### src/rtl/ones_count_pkg.sv
// Shared definitions for the ones-count scheduler and its serial engine.
// Holds the FSM state encoding, default sizing and the round-robin reset point.
// No logic; imported by every file of the block.
package ones_count_pkg;

  localparam int N_DEF  = 4;
  localparam int W_DEF  = 16;
  localparam int CW_DEF = $clog2(W_DEF + 1);
  localparam int IW_DEF = $clog2(N_DEF);

  // Pointer starts at the last requester so requester 0 wins the first search.
  localparam int RR_RST_DEF = N_DEF - 1;

  typedef enum logic [1:0] {
    IDLE  = 2'd0,
    COUNT = 2'd1,
    DONE  = 2'd2
  } state_t;

endpackage

### src/rtl/ones_count_engine.sv
// Serial ones counter: shifts a loaded word out LSB-first, accumulating set bits.
// Latency: W edges after load; done/count are valid combinationally during the W-th bit cycle.
// No backpressure: once loaded it runs to completion; a new load restarts it.
module ones_count_engine
  import ones_count_pkg::*;
#(
  parameter int W  = W_DEF,
  parameter int CW = $clog2(W + 1)
) (
  input  logic          clk,
  input  logic          reset,
  input  logic          load,
  input  logic [W-1:0]  din,
  output logic [CW-1:0] count,
  output logic          done
);

  logic [W-1:0]  r_shreg;
  logic [CW-1:0] r_bit_idx;
  logic [CW-1:0] r_acc;
  logic          r_run;

  logic [CW-1:0] w_acc_nxt;
  logic          w_last;

  // count presents the total including the bit consumed this cycle, so the
  // scheduler can register the final value on the same edge as the W-th bit.
  assign w_acc_nxt = r_acc + CW'(r_shreg[0]);
  assign w_last    = r_run && (r_bit_idx == CW'(W - 1));
  assign count     = w_acc_nxt;
  assign done      = w_last;

  // Load a word, then consume one bit per edge until W bits have been counted.
  always_ff @(posedge clk or negedge reset) begin
    if (!reset) begin
      r_shreg   <= '0;
      r_bit_idx <= '0;
      r_acc     <= '0;
      r_run     <= 1'b0;
    end else if (load) begin
      r_shreg   <= din;
      r_bit_idx <= '0;
      r_acc     <= '0;
      r_run     <= 1'b1;
    end else if (r_run) begin
      r_acc     <= w_acc_nxt;
      r_shreg   <= r_shreg >> 1;
      r_bit_idx <= r_bit_idx + CW'(1);
      if (w_last) r_run <= 1'b0;
    end
  end

endmodule

### src/rtl/ones_count_sched.sv
// Round-robin scheduler sharing one serial ones-count engine among N req/ack requesters.
// Latency: res_valid rises W edges after the ack edge; one word per W+2 cycles with res_ready high.
// Backpressure: result held in DONE until res_ready; no grants are issued while busy.
module ones_count_sched
  import ones_count_pkg::*;
#(
  parameter int N  = N_DEF,
  parameter int W  = W_DEF,
  parameter int CW = $clog2(W + 1),
  parameter int IW = $clog2(N)
) (
  input  logic           clk,
  input  logic           reset,
  input  logic [N-1:0]   req,
  input  logic [N*W-1:0] data,
  output logic [N-1:0]   ack,
  output logic           res_valid,
  output logic [CW-1:0]  res_count,
  output logic [IW-1:0]  res_id,
  input  logic           res_ready,
  output logic           busy
);

  state_t        r_state;
  state_t        w_state_nxt;
  logic [IW-1:0] r_last;
  logic [N-1:0]  r_ack;
  logic          r_res_valid;
  logic [CW-1:0] r_res_count;
  logic [IW-1:0] r_res_id;

  logic          w_gnt_vld;
  logic [IW-1:0] w_gnt;
  logic [IW-1:0] w_idx;
  logic [W-1:0]  w_din;
  logic          w_load;
  logic [CW-1:0] w_eng_count;
  logic          w_eng_done;

  // Round-robin search starting one past the last granted requester.
  always_comb begin
    w_gnt_vld = 1'b0;
    w_gnt     = '0;
    w_idx     = '0;
    for (int k = 1; k <= N; k++) begin
      w_idx = IW'((int'(r_last) + k) % N);
      if (!w_gnt_vld && req[w_idx]) begin
        w_gnt_vld = 1'b1;
        w_gnt     = w_idx;
      end
    end
  end

  // Select the granted requester's word for the engine load.
  always_comb begin
    w_din = '0;
    for (int i = 0; i < N; i++) begin
      if (w_gnt == IW'(i)) w_din = data[i*W +: W];
    end
  end

  // FSM state register.
  always_ff @(posedge clk or negedge reset) begin
    if (!reset) r_state <= IDLE;
    else        r_state <= w_state_nxt;
  end

  // Next state and engine load; a grant only happens from IDLE.
  always_comb begin
    w_state_nxt = r_state;
    w_load      = 1'b0;
    case (r_state)
      IDLE: begin
        if (w_gnt_vld) begin
          w_load      = 1'b1;
          w_state_nxt = COUNT;
        end
      end
      COUNT: begin
        if (w_eng_done) w_state_nxt = DONE;
      end
      DONE: begin
        if (r_res_valid && res_ready) w_state_nxt = IDLE;
      end
      default: w_state_nxt = IDLE;
    endcase
  end

  // Handshake outputs: ack pulse, RR pointer, and the held result.
  always_ff @(posedge clk or negedge reset) begin
    if (!reset) begin
      r_ack       <= '0;
      r_last      <= IW'(N - 1);
      r_res_valid <= 1'b0;
      r_res_count <= '0;
      r_res_id    <= '0;
    end else begin
      r_ack <= w_load ? (N'(1) << w_gnt) : '0;
      if (w_load) begin
        r_last   <= w_gnt;
        r_res_id <= w_gnt;
      end
      if (r_state == COUNT && w_eng_done) begin
        r_res_count <= w_eng_count;
        r_res_valid <= 1'b1;
      end else if (r_state == DONE && res_ready) begin
        r_res_valid <= 1'b0;
      end
    end
  end

  ones_count_engine #(
    .W  (W),
    .CW (CW)
  ) u_engine (
    .clk   (clk),
    .reset (reset),
    .load  (w_load),
    .din   (w_din),
    .count (w_eng_count),
    .done  (w_eng_done)
  );

  assign ack       = r_ack;
  assign res_valid = r_res_valid;
  assign res_count = r_res_count;
  assign res_id    = r_res_id;
  assign busy      = (r_state != IDLE);

endmodule

### config.mk
export PLATFORM = asap7
export DESIGN_NAME = ones_count_sched
export DESIGN_NICKNAME = d
export VERILOG_FILES = /design/src/rtl/ones_count_pkg.sv /design/src/rtl/ones_count_engine.sv /design/src/rtl/ones_count_sched.sv
export SDC_FILE = /design/constraint.sdc
export NUM_CORES = 1
export LEC_CHECK = 0
export BUFFER_PORTS_ARGS = -buffer_cell BUFx4_ASAP7_75t_R
export CAP_MARGIN = 20
export CORE_ASPECT_RATIO = 1.75
export CORE_MARGIN = 1
export CORE_UTILIZATION = 55
export CORNER = BC
export CTS_CLUSTER_DIAMETER = 30
export CTS_CLUSTER_SIZE = 8
export DETAILED_ROUTE_END_ITERATION = 8
export PLACE_DENSITY = 0.85
export SLEW_MARGIN = 20
export SYNTH_ARGS = -nofsm -noshare
export SYNTH_HDL_FRONTEND = slang
export SYNTH_SLANG_ARGS = --single-unit
### constraint.sdc
# times in ps, capacitances in fF
create_clock -name clk -period 220 [get_ports clk]
set_clock_uncertainty 5 [all_clocks]
set_input_delay 55 -clock clk [delete_from_list [all_inputs] [get_ports clk]]
set_output_delay 55 -clock clk [all_outputs]
set_load 5 [all_outputs]
==> metrics.yaml, run 1 <==
synth_warnings: 1
rr_startpoint: "u_engine.r_run"
tritoncts: "built"
cap_violations: 0
p_per_area_mw_per_mm2: 35560
critPathBufInv: 1
cp.arrival_ps: 239
n_fill_cell: 434
hold_violations: 0
relSlewSlack_pct: 71.48
reg2reg_slack_ps: 5
max_freq_ghz: 4.660
track_usage_pct: 9.880
synth_commonest_cells: "DFFASRHQNx1, OA21x2, INVx1, NAND2x1"
worst_pin_slew_ps: 91.25
synth_top_area_share_pct: 36.09
synth_most_common_cell: "DFFASRHQNx1"
clock_sinks: 43
cp_slowest_cell: "DFFASRHQNx1"
power_leakage_nw: 31.87
via_per_inst: 6.546
nNetsFinal: 513
wl_per_cell_um: 1.787
period_needed_ps: 214.6
synth_xor_area_share_pct: 2.130
synth_comb_area_leader: "compound AO/OA/AOI/OAI gates"
yosys.area_share.simple_pct: 22.05
clockRootBuffer: "BUFx4"
cts_max_level: 2
critPathCaptureType: "flip-flop"
die_area_um2: 123.8
cts-buffers-inserted: 5
utilization_pct: 73.14
cp_common_cell: "OR3x1"
period_share_pct: 97.55
area_growth_pct: 30.89
netlist_top_cells_area: "DFFASRHQNx1, OA21x2, AO31x2"
synthAdderAreaFrac_pct: 0
route.m3.wl_um: 536
status: "finished clean"
syn_inst: 315
drive_gt1_share_pct: 45.82
clk_pin_slew_ps: 18
cp-start-kind: "flip-flop"
drtAntennaViolNets: 0
avgSynthCellArea_um2: 0.1434
reg2regPathDepth: 6
rsz0062_at_grt: "no"
path_cells: "BUFx6f > OR3x1 > OR2x2 > OR3x1 > XOR2x2 > AND2x2"
setup_violations: 0
yosys.area.top_type: "DFFASRHQNx1"
crit_family: "simple AND/OR/NAND/NOR gates"
holdCritPathClass: "input pin to async pin"
io_pins: 84
drc: 0
critical_path.startpoint: "u_engine.r_run"
slowest_delay_ps: 47
grt_overflow_total: 0
crit_required_ps: 245
grt_max_degree: 44
postCtsSetupRepairBufs: 0
vias: 3476
place.gp.congestion: 0.5434
grt_first_pass_wirelength_mm: 1.571
grt_pass1_vias: 3488
die_width_um: 8.850
r2r-end: "u_engine.r_acc[4]"
wl_m4_um: 79
cts_resized: 0
clk_path_buf_depth: 2
synth_area_um2: 45.17
core-area_um2: 80.83
num_rows: 44
peakVddDrop_mv: 7.077
drt_wl_total_um: 949
fp.dieH_um: 13.99
wl_m2_um: 276
start_util_pct: 55.88
post-dp-hpwl_um: 766.3
slew_viol_final: 0
clk_latency_ps: 42
dr.pass1.iters: 4
drtIter0Drc: 108
cp_max_fo: 23
path_class: "flip-flop to flip-flop"
io_buffers: 83
hold_buffers: 0
diodes: 0
ys_types: 31
synth_compound_area_share_pct: 30.86
tns_ps: 0
ys_ff_latch: 43
seq_area_frac_synth_pct: 36.09
async_reset_ff_share_pct: 100.0
ys.flop_type: "DFFASRHQNx1"
## power by group
group	internal (W)	leakage [nW]	switching [W]
clock network	0.000146	1.07	0.0000953
registers	0.000464	4.86	0.0000960
logic	0.000688	25.9	0.000612
total	0.00130	31.9	0.000804
## area by class of cell
type | count | area, um^2 | share of cell area, %
tie | 43 | 1.881 | 3.181
sequential | 43 | 16.30 | 27.57
clock buffer | 8 | 1.210 | 2.047
timing repair buffer | 106 | 11.01 | 18.62
tap | 88 | 2.566 | 4.340
inverter | 29 | 1.298 | 2.195
multi-input combinational | 214 | 24.86 | 42.05
## state kept, by name, summed over array words and instances, names as in the netlist
| signal | count |
|---|---|
| res_count | 5 |
| res_id | 2 |
| r_last | 2 |
| u_engine.r_shreg | 16 |
| res_valid | 1 |
| ack | 4 |
| u_engine.r_run | 1 |
| u_engine.r_bit_idx | 5 |
| u_engine.r_acc | 5 |
| r_state | 2 |
## worst max path at each step
stage	cells past startpoint	endpoint
after floorplan	6	res_count[0]
after global placement	7	u_engine.r_shreg[13]
after detailed placement	7	u_engine.r_shreg[13]
after CTS	6	u_engine.r_acc[4]
after global routing	6	u_engine.r_acc[4]
final	6	u_engine.r_acc[4]
## stage by stage
step	setup WS, ps	power (W)	hold slack (ps)	area, um^2	std cells
after floorplan	15.74	0.001651	24.21	47.01	357
after global placement	3.401	0.001845	33.31	57.91	523
after global routing	3.265	0.002174	15.31	59.12	531
final	5.389	0.002103	15.45	59.12	531
after detailed placement	-0.9579	0.001863	34.77	57.91	523
after CTS	7.227	0.002107	19.48	59.12	531
## cell usage in the layout (no fill, tap or decap)
cell type	Yosys	final
AO21x1	5	5
NAND2x1	28	28
AO31x2	16	16
TIEHIx1	1	43
OR3x1	8	8
AND4x1	17	17
OA211x2	17	17
BUFx6f	6	9
OR5x1	2	2
INVx3	1	1
OAI21x1	6	6
AND2x2	3	3
OR4x1	17	17
AO22x1	1	1
NAND3x2	1	1
NAND2x2	1	1
NOR2x2	1	1
BUFx12	0	3
AOI21x1	6	6
BUFx4	0	88
XOR2x2	3	3
AND3x1	12	12
DFFASRHQNx1	43	43
OA21x2	37	37
BUFx3	4	14
INVx1	28	28
NAND3x1	1	1
XNOR2x2	3	3
OR2x2	6	6
NOR2x1	6	6
AO221x1	17	17
## layer usage
metal  GRT usage [%]  part of all wire, %
M2             17.18                   29
M7                 0                    0
M6                 0                    0
M4             3.200                  8.3
M3             22.68                   56
M5             4.532                  5.9
## cell families after synthesis
kind of cell    count (synthesis)
compound gates                105
simple gates                  103
buf+inv                        57
flops                          43
xor+xnor                        6
other cells                     1
(Power assumes the default switching activity.)
==> run 2: changes to the inputs <==
--- a/config.mk
+++ b/config.mk
@@ -9,12 +9,13 @@
 export CAP_MARGIN = 20
 export CORE_ASPECT_RATIO = 1.75
 export CORE_MARGIN = 1
-export CORE_UTILIZATION = 55
+export CORE_UTILIZATION = 56
 export CORNER = BC
+export CTS_BUF_LIST = BUFx8_ASAP7_75t_R
 export CTS_CLUSTER_DIAMETER = 30
 export CTS_CLUSTER_SIZE = 8
 export DETAILED_ROUTE_END_ITERATION = 8
-export PLACE_DENSITY = 0.85
+export PLACE_DENSITY = 0.86
 export SLEW_MARGIN = 20
 export SYNTH_ARGS = -nofsm -noshare
 export SYNTH_HDL_FRONTEND = slang
==> run 2 against run 1 <==
Compared with the run above:
- critical path depth fell by 1
- clock-buffer cell count down 1
- sequential share of layout area is 0.19 points higher
- first-iteration DRC count decreased by 29%
- global-route usage fell by 0.061 points
- critical path type unchanged
- critical endpoint is now res_count[0]
==> metrics.yaml, run 2 (same netlist as run 1, synthesis figures left out) <==
status: "finished clean"  # unchanged
grt_max_degree: 44  # unchanged
cp.arrival_ps: 222  # was 239 ps
tns_ps: 0  # unchanged
cts-buffers-inserted: 5  # unchanged
slew_viol_final: 0  # unchanged
drive_gt1_share_pct: 45.93  # was 45.82%
via_per_inst: 6.542  # was 6.546
crit_required_ps: 238  # was 245 ps
dr.pass1.iters: 4  # unchanged
max_freq_ghz: 4.891  # was 4.660 GHz
top_register: "u_engine.r_shreg"  # unchanged
reg2regPathDepth: 5  # was 6
num_rows: 43  # was 44
die_area_um2: 122.0  # was 123.8 um^2
diodes: 0  # unchanged
start_util_pct: 57.64  # was 55.88%
m4_usage_pct: 3.281  # was 3.200%
period_share_pct: 92.94  # was 97.55%
relSlewSlack_pct: 71.75  # was 71.48%
grt_use_m3_pct: 22.27  # was 22.68%
cp_max_fo: 11  # was 23
setup_violations: 0  # unchanged
vias: 3454  # was 3,476
critPathCaptureType: "flip-flop"  # unchanged
drtAntennaViolNets: 0  # unchanged
drtIter0Drc: 77  # was 108
tritoncts: "built"  # unchanged
cap_violations: 0  # unchanged
wl_per_cell_um: 1.777  # was 1.787 um
critical_path.startpoint: "u_engine.r_bit_idx[3]"  # was u_engine.r_run
largest_register_ffs: 16  # unchanged
grt_first_pass_wirelength_mm: 1.548  # was 1.571 mm
worst_pin_slew_ps: 90.39  # was 91.25 ps
nNetsFinal: 512  # was 513
rsz0062_at_grt: "no"  # unchanged
busiest_layer: "M3"  # unchanged
grt_overflow_total: 0  # unchanged
p_per_area_mw_per_mm2: 35310  # was 35,560 mW/mm^2
clk_pin_slew_ps: 12  # was 18 ps
clock_sinks: 43  # unchanged
area_growth_pct: 29.99  # was 30.89%
io_buffers: 83  # unchanged
place_ws_ps: 5.206  # was -0.9579 ps
final_common_cell: "BUFx4"  # unchanged
drt_wl_total_um: 938  # was 949 um
final_cell_mix: "BUFx4, DFFASRHQNx1, TIEHIx1, OA21x2"  # unchanged
period_needed_ps: 204.5  # was 214.6 ps
setup_slack_ps: 15.54  # was 5.389 ps
endpoint: "res_count[0]"  # was u_engine.r_acc[4]
power_leakage_nw: 31.25  # was 31.87 nW
clk_path_buf_depth: 2  # unchanged
clk_latency_ps: 36  # was 42 ps
path_class: "flip-flop to flip-flop"  # unchanged
grt_pass1_vias: 3394  # was 3,488
grtUsagem2_pct: 18.05  # was 17.18%
cts_max_level: 2  # unchanged
drc: 0  # unchanged
die_width_um: 8.789  # was 8.850 um
io_pins: 84  # unchanged
fp.dieH_um: 13.88  # was 13.99 um
holdWs_ps: 24.08  # was 15.45 ps
clockRootBuffer: "BUFx8"  # was BUFx4
rr_startpoint: "u_engine.r_bit_idx[3]"  # was u_engine.r_run
peakVddDrop_mv: 9.694  # was 7.077 mV
cp-start-kind: "flip-flop"  # unchanged
r2r-end: "res_count[0]"  # was u_engine.r_acc[4]
reg2reg_slack_ps: 16  # was 5 ps
post-dp-hpwl_um: 770.5  # was 766.3 um
track_usage_pct: 9.818  # was 9.880%
core-area_um2: 78.37  # was 80.83 um^2
hold_violations: 0  # unchanged
place.gp.congestion: 0.5225  # was 0.5434
holdCritPathClass: "input pin to async pin"  # unchanged
## run 2: changes by cell type in the layout (fill, tap and decap cells not counted), sizes merged
cell / before / now
INV: 29 / 30
BUF: 114 / 112
## run 2: repair_timing
item                       CTS  global route
setup endpoints to repair    0             3
gates resized for setup      0             2
hold buffers                 0             0
setup buffers                0             0
## run 2: layout make-up
type / count / area, um^2
Sequential cell: 43 / 16.30
Clock inverter: 1 / 0.04374
Tap cell: 86 / 2.508
Inverter: 29 / 1.312
Multi-Input combinational cell: 214 / 24.87
Tie cell: 43 / 1.881
Clock buffer: 7 / 1.225
Timing Repair Buffer: 105 / 10.57
Fill cell: 386 / 19.65
## run 2: critical path, stage by stage (launching register included)
cell and delay, ps:
DFFASRHQNx1 46, OR5x1 42, OR2x2 25, OR3x2 40
NAND2x1 13, OA21x2 17
## run 2: stage by stage
| stage | area, um^2 | cells | total power [W] | util (%) |
|---|---|---|---|---|
| 5_1_grt | 58.71 | 528 | 0.002142 | 74.92 |
| 3_5_place_dp | 57.42 | 520 | 0.001835 | 73.27 |
| 6_report | 58.71 | 528 | 0.002073 | 74.92 |
| 3_3_place_gp | 57.42 | 520 | 0.001814 | 73.27 |
| 4_1_cts | 58.68 | 528 | 0.002076 | 74.88 |
| 2_1_floorplan | 47.01 | 357 | 0.001651 | - |
## run 2: worst min-delay path by stage
stage	startpoint	to	slack, ps	cells after the start
6_report	reset	ack[3]	24	1
5_1_grt	reset	ack[3]	23	1
4_1_cts	reset	r_state[0]	28	1
3_5_place_dp	res_id[1]	res_id[1]	34	1
3_3_place_gp	res_id[1]	res_id[1]	33	1
2_1_floorplan	reset	r_last[0]	24	0
## run 2: layer usage
layer | vias to the layer above | wire length (um)
M1 | 1363 | -
M3 | 208 | 516
M4 | 39 | 89
M2 | 1844 | 289
M7 | - | 0
M6 | 0 | 0
M5 | 0 | 42
## run 2: report_power, final
part	total, W	internal, W	leakage [nW]	switching (W)
Combinational	0.00127	0.000667	25.3	0.000603
Sequential	0.000563	0.000466	4.86	0.0000971
Clock	0.000240	0.000145	1.08	0.0000951
Total	0.00207	0.00128	31.3	0.000795
==> run 3: changes to the inputs <==
==> constraint.sdc (replaced) <==
# times in ps, capacitances in fF
create_clock -name clk -period 230 [get_ports clk]
set_clock_uncertainty 5 [all_clocks]
set_input_delay 57.5 -clock clk [delete_from_list [all_inputs] [get_ports clk]]
set_output_delay 57.5 -clock clk [all_outputs]
set_load 5 [all_outputs]
==> run 3 against run 2 <==
Compared with the run above:
- die area stayed put
- cell count is 0.76% lower
- total power is 4.6% lower
- routed wire length shrank 1.4%
- combinational power shrank 7%
- clock power fell by 2%
- final area fell by 0.57%
- flip-flop and latch count did not move
==> metrics.yaml, run 3 (same netlist as run 1, synthesis figures left out) <==
holdWs_ps: 28.35  # was 24.08 ps
status: "finished clean"  # unchanged
clk_pin_slew_ps: 14  # was 12 ps
dp_cells: 516  # was 520
place.gp.congestion: 0.5259  # was 0.5225
hold_violations: 0  # unchanged
area_growth_pct: 29.24  # was 29.99%
io_pins: 84  # unchanged
grt_overflow_total: 0  # unchanged
cp_slowest_cell: "DFFASRHQNx1"  # unchanged
diodes: 0  # unchanged
vias: 3408  # was 3,454
path_depth: 5  # unchanged
period_share_pct: 95.94  # was 92.94%
num_rows: 43  # unchanged
rr_startpoint: "u_engine.r_bit_idx[2]"  # was u_engine.r_bit_idx[3]
drtAntennaViolNets: 0  # unchanged
drtIter0Drc: 118  # was 77
clockRootBuffer: "BUFx8"  # unchanged
start_util_pct: 57.64  # unchanged
place_ws_ps: 11.81  # was 5.206 ps
grt_first_pass_wirelength_mm: 1.544  # was 1.548 mm
nNetsFinal: 508  # was 512
clock_sinks: 43  # unchanged
tns_ps: 0  # unchanged
reg2reg_slack_ps: 9  # was 16 ps
relSlewSlack_pct: 69.97  # was 71.75%
p_per_area_mw_per_mm2: 33880  # was 35,310 mW/mm^2
rsz0062_at_grt: "no"  # unchanged
cp-start-kind: "flip-flop"  # unchanged
grt_max_degree: 44  # unchanged
placed_area_um2: 57.07  # was 57.42 um^2
worst_pin_slew_ps: 96.09  # was 90.39 ps
crit_required_ps: 248  # was 238 ps
cts_resized: 0  # unchanged
drt_wl_total_um: 925  # was 938 um
die_area_um2: 122.0  # unchanged
path_class: "flip-flop to flip-flop"  # unchanged
period_needed_ps: 220.7  # was 204.5 ps
drive_gt1_share_pct: 45.21  # was 45.93%
cp_max_fo: 11  # unchanged
drc: 0  # unchanged
top_register: "u_engine.r_shreg"  # unchanged
clk_path_buf_depth: 2  # unchanged
reg2regPathDepth: 5  # unchanged
critical_path.startpoint: "u_engine.r_bit_idx[2]"  # was u_engine.r_bit_idx[3]
cts-buffers-inserted: 5  # unchanged
cts_max_level: 2  # unchanged
tritoncts: "built"  # unchanged
hold_buffers: 0  # unchanged
clk_latency_ps: 37  # was 36 ps
cp.arrival_ps: 238  # was 222 ps
path_cells: "OR5x1 > OR2x2 > OR3x1 > NAND2x1 > OA21x2"  # was OR5x1 > OR2x2 > OR3x2 > NAND2x1 > OA21x2
die_width_um: 8.789  # unchanged
slowest_delay_ps: 51  # was 46 ps
final_common_cell: "BUFx4"  # unchanged
slew_viol_final: 0  # unchanged
peakVddDrop_mv: 10.73  # was 9.694 mV
setup_slack_ps: 9.347  # was 15.54 ps
wl_per_cell_um: 1.765  # was 1.777 um
critPathCaptureType: "flip-flop"  # unchanged
post-dp-hpwl_um: 748  # was 770.5 um
largest_register_ffs: 16  # unchanged
power_leakage_nw: 30.91  # was 31.25 nW
grt_pass1_vias: 3396  # was 3,394
final_area_um2: 58.38  # was 58.71 um^2
final_cell_mix: "BUFx4, DFFASRHQNx1, TIEHIx1, OA21x2"  # unchanged
via_per_inst: 6.504  # was 6.542
dr.pass1.iters: 4  # unchanged
postCtsSetupRepairBufs: 0  # unchanged
fp.dieH_um: 13.88  # unchanged
setup_violations: 0  # unchanged
critPathBufInv: 0  # unchanged
cap_violations: 0  # unchanged
crit_family: "simple AND/OR/NAND/NOR gates"  # unchanged
io_buffers: 83  # unchanged
track_usage_pct: 9.572  # was 9.818%
core-area_um2: 78.37  # unchanged
max_freq_ghz: 4.532  # was 4.891 GHz
holdCritPathClass: "input pin to async pin"  # unchanged
stdcell_count: 524  # was 528
[run 3: changes by cell type in the layout (fill, tap and decap cells not counted), sizes merged]
cell / before / now
BUF: 112 / 108
[run 3: power by group]
group | leakage, nW | total (W) | internal [W] | switching, W
Combinational | 24.9 | 0.00118 | 0.000627 | 0.000555
Clock | 1.13 | 0.000235 | 0.000140 | 0.0000947
Sequential | 4.86 | 0.000561 | 0.000448 | 0.000114
[run 3: metrics by stage]
stage	util (%)	power, W
2_1_floorplan	-	0.001579
3_3_place_gp	72.82	0.001727
3_5_place_dp	72.82	0.001744
4_1_cts	74.49	0.001979
5_1_grt	74.49	0.002043
6_report	74.49	0.001978
[run 3: per-layer routing]
layer	GRT usage, %	wire [um]
M7	0	0
M6	0	0
M5	3.738	43
M4	3.958	98
M3	21.09	496
M2	17.80	287
[run 3: layout make-up]
class                      instances  area, um^2
tap                               86       2.508
sequential                        43       16.30
tie                               43       1.881
clock buffer                       7       1.225
multi-input combinational        214       24.86
inverter                          29       1.298
fill                             389       19.99
timing repair buffer             101       10.22
clock inverter                     1     0.08748
[run 3: path summary, 6_finish.rpt]
kind	endpoint
min reg2reg	res_id[1]
min	ack[0]
min in group clk	res_id[1]
max in group asynchronous	r_last[1]
max	res_count[4]
max reg2reg	res_count[4]
